`config.mk`:
```
export PLATFORM = ihp-sg13g2
export DESIGN_NAME = tl_a_channel_queue
export DESIGN_NICKNAME = d
export VERILOG_FILES = /design/src/rtl/tl_a_pkg.sv /design/src/rtl/tl_a_queue_ram.sv /design/src/rtl/tl_a_channel_queue.sv
export SDC_FILE = /design/constraint.sdc
export NUM_CORES = 1
export LEC_CHECK = 0
export BUFFER_PORTS_ARGS = -buffer_cell sg13g2_buf_2
export CAP_MARGIN = 0
export CELL_PAD_IN_SITES_DETAIL_PLACEMENT = 0
export CELL_PAD_IN_SITES_GLOBAL_PLACEMENT = 1
export CORE_ASPECT_RATIO = 1.2
export CORE_UTILIZATION = 40
export DETAILED_ROUTE_END_ITERATION = 8
export HOLD_SLACK_MARGIN = 0.1
export PLACE_DENSITY = 0.77
export REMOVE_ABC_BUFFERS = 1
export SETUP_SLACK_MARGIN = 0.02
export SLEW_MARGIN = 25
export SYNTH_ARGS = -nofsm -noshare
export SYNTH_HDL_FRONTEND = slang
export SYNTH_SLANG_ARGS = --single-unit
```
`constraint.sdc`:
```
create_clock -name clock -period 1.15 [get_ports clock]
set_clock_uncertainty 0.05 [all_clocks]
set_input_delay 0.23 -clock clock [delete_from_list [all_inputs] [get_ports clock]]
set_output_delay 0.23 -clock clock [all_outputs]
set_load 0.05 [all_outputs]
```
`src/rtl/tl_a_pkg.sv`:
```
// tl_a_pkg: shared TileLink A-channel definitions for the A queue.
//   Opcode encodings, default field widths, the reference packed beat layout
//   and a helper returning the packed beat width for arbitrary field widths.
package tl_a_pkg;

    localparam logic [2:0] OP_PUT_FULL    = 3'd0;
    localparam logic [2:0] OP_PUT_PARTIAL = 3'd1;
    localparam logic [2:0] OP_ARITH       = 3'd2;
    localparam logic [2:0] OP_LOGIC       = 3'd3;
    localparam logic [2:0] OP_GET         = 3'd4;
    localparam logic [2:0] OP_HINT        = 3'd5;
    localparam logic [2:0] OP_ACQUIRE     = 3'd6;

    localparam int SOURCE_W_DEF = 5;
    localparam int ADDR_W_DEF   = 32;
    localparam int DATA_W_DEF   = 64;
    localparam int SIZE_W_DEF   = 4;

    typedef struct packed {
        logic [2:0]              opcode;
        logic [2:0]              param;
        logic [SIZE_W_DEF-1:0]   size;
        logic [SOURCE_W_DEF-1:0] source;
        logic [ADDR_W_DEF-1:0]   address;
        logic [DATA_W_DEF-1:0]   data;
        logic                    corrupt;
    } tl_a_beat_t;

    // Packed beat width; the 7 covers opcode, param and corrupt.
    function automatic int tl_a_beat_w(input int size_w, input int source_w,
                                       input int addr_w, input int data_w);
        return 7 + size_w + source_w + addr_w + data_w;
    endfunction

endpackage

```
`src/rtl/tl_a_queue_ram.sv`:
```
// tl_a_queue_ram: DEPTH x WIDTH storage, one synchronous write port, one asynchronous read port.
//   clock   : write clock
//   i_we    : write enable
//   i_waddr : write index
//   i_wdata : write data
//   i_raddr : read index
//   o_rdata : read data (combinational)
module tl_a_queue_ram #(
    parameter int DEPTH = 2,
    parameter int WIDTH = 8,
    parameter int AW    = 1
) (
    input  logic             clock,
    input  logic             i_we,
    input  logic [AW-1:0]    i_waddr,
    input  logic [WIDTH-1:0] i_wdata,
    input  logic [AW-1:0]    i_raddr,
    output logic [WIDTH-1:0] o_rdata
);

    logic [WIDTH-1:0] r_mem [DEPTH];

    always_ff @(posedge clock)
        if (i_we) r_mem[i_waddr] <= i_wdata;

    assign o_rdata = r_mem[i_raddr];

endmodule

```
`src/rtl/tl_a_channel_queue.sv`:
```
// tl_a_channel_queue: parametrised FIFO for TileLink A-channel beats with optional FLOW/PIPE modes.
//   clock, reset           : rising-edge clock, synchronous active-high reset
//   io_enq_valid/ready     : producer handshake
//   io_enq_bits_*          : incoming beat (opcode/param/size/source/address/data/corrupt)
//   io_deq_valid/ready     : consumer handshake
//   io_deq_bits_*          : head beat
//   io_count               : occupancy derived from registered state
module tl_a_channel_queue
    import tl_a_pkg::*;
#(
    parameter int DEPTH    = 2,
    parameter int SOURCE_W = SOURCE_W_DEF,
    parameter int ADDR_W   = ADDR_W_DEF,
    parameter int DATA_W   = DATA_W_DEF,
    parameter int SIZE_W   = SIZE_W_DEF,
    parameter int FLOW     = 0,
    parameter int PIPE     = 0
) (
    input  logic                       clock,
    input  logic                       reset,
    input  logic                       io_enq_valid,
    output logic                       io_enq_ready,
    input  logic [2:0]                 io_enq_bits_opcode,
    input  logic [2:0]                 io_enq_bits_param,
    input  logic [SIZE_W-1:0]          io_enq_bits_size,
    input  logic [SOURCE_W-1:0]        io_enq_bits_source,
    input  logic [ADDR_W-1:0]          io_enq_bits_address,
    input  logic [DATA_W-1:0]          io_enq_bits_data,
    input  logic                       io_enq_bits_corrupt,
    output logic                       io_deq_valid,
    input  logic                       io_deq_ready,
    output logic [2:0]                 io_deq_bits_opcode,
    output logic [2:0]                 io_deq_bits_param,
    output logic [SIZE_W-1:0]          io_deq_bits_size,
    output logic [SOURCE_W-1:0]        io_deq_bits_source,
    output logic [ADDR_W-1:0]          io_deq_bits_address,
    output logic [DATA_W-1:0]          io_deq_bits_data,
    output logic                       io_deq_bits_corrupt,
    output logic [$clog2(DEPTH+1)-1:0] io_count
);

    localparam int PW = DEPTH > 1 ? $clog2(DEPTH) : 1;
    localparam int CW = $clog2(DEPTH + 1);
    localparam int BW = tl_a_beat_w(SIZE_W, SOURCE_W, ADDR_W, DATA_W);

    logic [PW-1:0] r_enq_ptr, r_deq_ptr;
    logic          r_maybe_full;

    logic          w_match, w_empty, w_full, w_flow_empty, w_bypass;
    logic          w_do_enq, w_do_deq, w_enq_eff, w_deq_eff;
    logic [BW-1:0] w_enq_beat, w_head, w_deq_beat;
    logic [CW-1:0] w_diff;

    assign w_match      = r_enq_ptr == r_deq_ptr;
    assign w_empty      = w_match & ~r_maybe_full;
    assign w_full       = w_match & r_maybe_full;
    assign w_flow_empty = (FLOW != 0) & w_empty;

    assign io_deq_valid = ~w_empty | (w_flow_empty & io_enq_valid);
    assign io_enq_ready = ~w_full | ((PIPE != 0) & io_deq_ready);

    assign w_do_enq = io_enq_valid & io_enq_ready;
    assign w_do_deq = io_deq_valid & io_deq_ready;

    // A flow-through beat never touches storage, pointers or maybe_full.
    assign w_bypass  = w_flow_empty & io_deq_ready;
    assign w_enq_eff = w_do_enq & ~w_bypass;
    assign w_deq_eff = w_do_deq & ~w_bypass;

    always_ff @(posedge clock) begin
        if (reset) begin
            r_enq_ptr    <= '0;
            r_deq_ptr    <= '0;
            r_maybe_full <= 1'b0;
        end else begin
            if (w_enq_eff) r_enq_ptr <= r_enq_ptr == PW'(DEPTH - 1) ? '0 : r_enq_ptr + 1'b1;
            if (w_deq_eff) r_deq_ptr <= r_deq_ptr == PW'(DEPTH - 1) ? '0 : r_deq_ptr + 1'b1;
            if (w_enq_eff != w_deq_eff) r_maybe_full <= w_enq_eff;
        end
    end

    assign w_enq_beat = {io_enq_bits_opcode, io_enq_bits_param, io_enq_bits_size, io_enq_bits_source,
                         io_enq_bits_address, io_enq_bits_data, io_enq_bits_corrupt};

    tl_a_queue_ram #(.DEPTH(DEPTH), .WIDTH(BW), .AW(PW)) u_ram (
        .clock   (clock),
        .i_we    (w_enq_eff),
        .i_waddr (r_enq_ptr),
        .i_wdata (w_enq_beat),
        .i_raddr (r_deq_ptr),
        .o_rdata (w_head)
    );

    assign w_deq_beat = w_flow_empty ? w_enq_beat : w_head;
    assign {io_deq_bits_opcode, io_deq_bits_param, io_deq_bits_size, io_deq_bits_source,
            io_deq_bits_address, io_deq_bits_data, io_deq_bits_corrupt} = w_deq_beat;

    // Pointer distance modulo DEPTH; full is the one case where it reads 0 but means DEPTH.
    assign w_diff   = r_enq_ptr >= r_deq_ptr ? CW'(r_enq_ptr) - CW'(r_deq_ptr)
                                             : CW'(DEPTH) + CW'(r_enq_ptr) - CW'(r_deq_ptr);
    assign io_count = w_full ? CW'(DEPTH) : w_diff;

endmodule

```
Yosys cells after proc, flatten, opt, wreduce, memory -nomap -nowiden
Memories as Yosys holds them, arrays and structs flattened. A register that Yosys moved wholly into a read port is not among the register bits.
Index checks and enable logic that the tools add are counted.
- register bits: 3
- bits in writable memories: 224
- input bits: 116
- logic and storage cells: 27
- memories: 1
- add/sub/neg operators: 5
- magnitude comparators: 1
- equal/unequal tests: 2
- mux-type cells: 8
- bitwise gates (word level): 7
- memories (memory ; words ; width ; rd ports ; clocked after memory_dff ; wr ports ; line ; source):
    u_ram.r_mem ; 2 ; 112 ; 1 ; 1 ; 1 ; tl_a_queue_ram.sv:21 ; logic [WIDTH-1:0] r_mem [DEPTH];
- operator list (operator ; number):
    2-to-1 mux 1 bit ; 6
    bitwise AND 1 bit ; 4
    2-to-1 mux 2 bit ; 2
    NOT 1 bit ; 3
    adder 1 bit, second input constant ; 2
    adder 2 x 1 -> 2 bit, first input constant ; 1
    subtractor 1 x 1 -> 2 bit ; 1
    subtractor 2 x 1 -> 2 bit ; 1
    equality test 1 bit ; 1
    greater-or-equal comparator 1 bit ; 1
    inequality test 1 bit ; 1

Depth between registers and ports, before layout
- depth in word-level cells: 6
- mapped depth: 7
- depth with buffers taken out: 3

By module
From an unflattened synthesis, not the netlist that was laid out.
- cells, all modules: 629
- area, all modules: 18684.6 um2
- by module, submodules not included (module ; times used ; cells each ; area an instance (um2) ; seq. area each (um2)):
    tl_a_queue_ram ; 1 ; 602 ; 18314.6 ; 10973.5
    tl_a_channel_queue ; 1 ; 27 ; 370.1 ; 147.0

Worst setup path after synthesis
OpenSTA, ideal clock, no wires.
- path kind: flip-flop to output port
- start point: register r_enq_ptr
- end point: output io_enq_ready
- arrival time: 875 ps
- data required time: 870 ps
- path slack: -5 ps
- stages on the path, launching flop included: 4
- cells stage by stage: dfrbpq_1 xnor2_1 and2_1 inv_1
- longest elaborated chain between the ends: 3
- RTL lines (element ; line ; source):
    start: declaration ; tl_a_channel_queue.sv:46 ; logic [PW-1:0] r_enq_ptr, r_deq_ptr;
    start signal: assignment ; tl_a_channel_queue.sv:76 ; if (w_enq_eff) r_enq_ptr <= r_enq_ptr == PW'(DEPTH - 1) ? '0 : r_enq_ptr + 1'b1;
    equality test 1 bit ; tl_a_channel_queue.sv:54 ; assign w_match = r_enq_ptr == r_deq_ptr;
    bitwise AND 1 bit ; tl_a_channel_queue.sv:56 ; assign w_full = w_match & r_maybe_full;
    NOT 1 bit ; tl_a_channel_queue.sv:60 ; assign io_enq_ready = ~w_full | ((PIPE != 0) & io_deq_ready);
    end: declaration ; tl_a_channel_queue.sv:22 ; output logic io_enq_ready,
Every way passes these cells.

Worst setup path after layout
- start point: register r_enq_ptr
- end point: register r_maybe_full
- longest elaborated chain between the ends: 5
- elaborated cells on any way between the ends: 8
- classes of those cells: 2 x eq/ne; 6 x bitwise
- RTL lines (element ; line ; source):
    equality test 1 bit (*) ; tl_a_channel_queue.sv:54 ;
    bitwise AND 1 bit (on tied branches) ; tl_a_channel_queue.sv:56, tl_a_channel_queue.sv:55 ;
    NOT 1 bit (on tied branches) ; tl_a_channel_queue.sv:60, tl_a_channel_queue.sv:59 ;
    bitwise AND 1 bit (on tied branches) ; tl_a_channel_queue.sv:62, tl_a_channel_queue.sv:63 ;
    inequality test 1 bit ; tl_a_channel_queue.sv:78 ; if (w_enq_eff != w_deq_eff) r_maybe_full <= w_enq_eff;
    end signal: assignment ; tl_a_channel_queue.sv:78 ;
    end: declaration ; tl_a_channel_queue.sv:47 ; logic r_maybe_full;
Every way passes the cells marked *; elsewhere a longest branch is shown, timed or not.
A chain may end at the register's enable or synchronous reset.

==> results.ini <==
[synth]
yosysUniqueCellTypes=21
ys_top_cells_by_area=dfrbpq_1 61%, mux2_1 33%, buf_16 2.5%, buf_8 1.5%, buf_2 0.54%
ys_ff_latch=228
synth_top_area_share_pct=60.7
synth.avg_cell_area_um2=29.3
ys_warn_count=1
postSynthCellCount=629
yosys.area.top_type=dfrbpq_1
synth_area_um2=18400
seq_area_frac_synth_pct=60.7

[sta]
worstMarginPinSlew_ns=0.121
relSlewSlack_pct=95.2
fmax_mhz=735
drv_fanout=0
fin_crit_ns=1.36
worst_slack_ns=-0.210
setup_violations=117
finalCritPeriodShare_pct=118
drv_slew=0
setup_tns_ns=-16.49
hold_viol_final=0
grt_setup_unrepaired=true

[floorplanning]
die_h_um=270
n_tap_cell=0
die_w_um=231
pin_count=232
start_util_pct=40.9
dieArea_um2=62300
core-area_um2=45000
fp-row-count=61

[critical_path]
path_cells=buf_2 -> xnor2_1 -> buf_1 -> buf_1 -> buf_1 -> buf_1 -> buf_1 -> buf_1 -> buf_1 -> mux2_1 -> a21oi_1
worstPathArrival_ns=1.47
crit_path_start_kind=flop
required_ns=1.26
cp_common_cell=buf_1
crit_slowest_cell=dfrbpq_1
crit_fanout=3
r2r_start=r_enq_ptr
cp-end-kind=flop
cp-startpoint=r_enq_ptr
max_stage_delay_ns=0.21
crit_type=reg -> reg

[clock_network]
cts_tree=built
cts_buffer_depth=3
cts_sinks=228
clk_pin_slew_ns=0.02
numCtsBuffers=38
htreeDepth=3
cts-root-buf=buf_8
clock_latency_ns=0.29

[run_status]
status=finished with violations
violations=negative setup slack

[drt]
wl_metal2_um=19200
drt_pass1_iterations=4
wl_metal3_um=15600
ant_nets=0
metal4_length_um=182
via_per_inst=4.96
drt_iter0_markers=179
drcViolationCount=0
finalWirelength_um=35000
top_layer=Metal4
num_vias=6408
routedWlPerCell_um=27.1

[final_layout]
antenna_cells=0
syn_to_final_growth_pct=50.4
drive_gt1_share_pct=27.7
final_nets=1406

[power_and_ir_drop]
total_power_w=0.0281
power.density_nw_per_um2=1020
peakVddDrop_mv=11.1
leakagePower_nw=1380

[global_route]
grt_max_degree=9
grt_pass1_wl_um=53100
grt_pass1_vias=7535
antenna_found_initial=0
grt_usage_pct=7.36
grt-ovfl-total=0

[place]
dp_hpwl_um=25800
place_congestion=0.549
portBuffers=231

[min_path]
min_path_type=in -> reg
hold_start=io_enq_valid

[job]
max_cap_violations=0

-- area by class of cell --
cell class	instances	area (um2)
tie	228	1650
multi-input combinational	356	6330
timing repair buffer	434	6830
sequential	228	11200
clock buffer	41	1660
clock inverter	1	10.9
inverter	4	21.8
fill	2052	17400
-- registers in the layout, indices dropped and copies added, names as in the netlist, named ones only --
register,cells
r_maybe_full,1
u_ram.r_mem,224
r_enq_ptr,1
r_deq_ptr,1
-- layer usage --
metal,GRT usage (%),vias to the layer above
Metal4,0.112,0
Metal5,0,-
Metal3,11.9,20
Metal1,-,3556
Metal2,18.1,2832
-- layout by cell type, fill, tap and decap left out --
cell type / count
mux2_1: 327
tiehi: 228
dfrbpq_1: 226
buf_2: 121
dlygate4sd3_1: 114
buf_4: 91
buf_8: 80
buf_16: 48
buf_1: 21
mux2_2: 10
inv_1: 4
a21oi_1: 4
nand2b_1: 3
nand2_1: 2
dfrbpq_2: 2
xnor2_1: 1
and2_2: 1
nor2b_2: 1
nor3_2: 1
nand2_2: 1
a21oi_2: 1
nor2b_1: 1
a22oi_1: 1
o21ai_1: 1
nor3_1: 1
inv_4: 1
-- per-stage QoR --
| step | hold slack, ns | instance area [um2] | instances | worst slack, ns | util [%] |
|---|---|---|---|---|---|
| floorplan | 0.233 | 19100 | 816 | -3.24 | - |
| global placement | 0.258 | 22700 | 1122 | -0.0643 | 50.4 |
| detailed placement | 0.259 | 22700 | 1122 | -0.0616 | 50.4 |
| CTS | 0.171 | 27400 | 1286 | -0.246 | 60.8 |
| global route | 0.211 | 27700 | 1292 | -0.297 | 61.5 |
| finish | 0.210 | 27700 | 1292 | -0.210 | 61.5 |
-- power breakdown --
part / internal (W) / total [W] / switching, W
combinational: 0.00380 / 0.00707 / 0.00327
clock: 0.00462 / 0.00697 / 0.00235
sequential: 0.0134 / 0.0141 / 0.000690
total: 0.0218 / 0.0281 / 0.00632
-- final timing paths --
check | endpoint | slack, ns | cells past startpoint
hold reg to reg | u_ram.r_mem[1][26] | 0.26 | 1
setup / recovery | r_maybe_full | -0.21 | 11
setup reg to reg | r_maybe_full | -0.21 | 11
hold / removal | r_enq_ptr | 0.21 | 4
-- cells in the mapped netlist, drive strengths merged --
master,instances
mux2,337
dfrbpq,228
buf,40
a21oi,5
inv,4
nand2,3
nand2b,3
nor2b,2
nor3,2
a22oi,1
and2,1
o21ai,1
tiehi,1
xnor2,1
-- cells by family (layout without fill, tap and decap cells) --
group                  after synthesis  after routing  share of synthesized area (%)
AO/OA/AOI/OAI                        7              7                          0.355
XOR/XNOR                             1              1                         0.0788
buffers and inverters               44            480                           5.06
flip-flops                         228            228                           60.7
multiplexers                       337            337                           33.2
other                                1            228                         0.0394
AND/OR/NAND/NOR                     11             11                          0.572
-- critical path: cells and delay by family (launching register included) --
family          cells  cell delay, ns
compound gates      1            0.06
xor+xnor            1            0.11
buf+inv             8            0.63
flops               1            0.21
mux                 1            0.16
-- what timing repair did --
| action | in CTS | in global routing |
|---|---|---|
| resized for setup | 160 | 37 |
| setup buffers | 8 | 6 |
| setup endpoints to repair | 118 | 127 |
| pin swaps | 2 | 0 |
| hold buffers | 114 | 0 |
| hold endpoints to repair | 227 | 0 |
(Power assumes the default switching activity.)
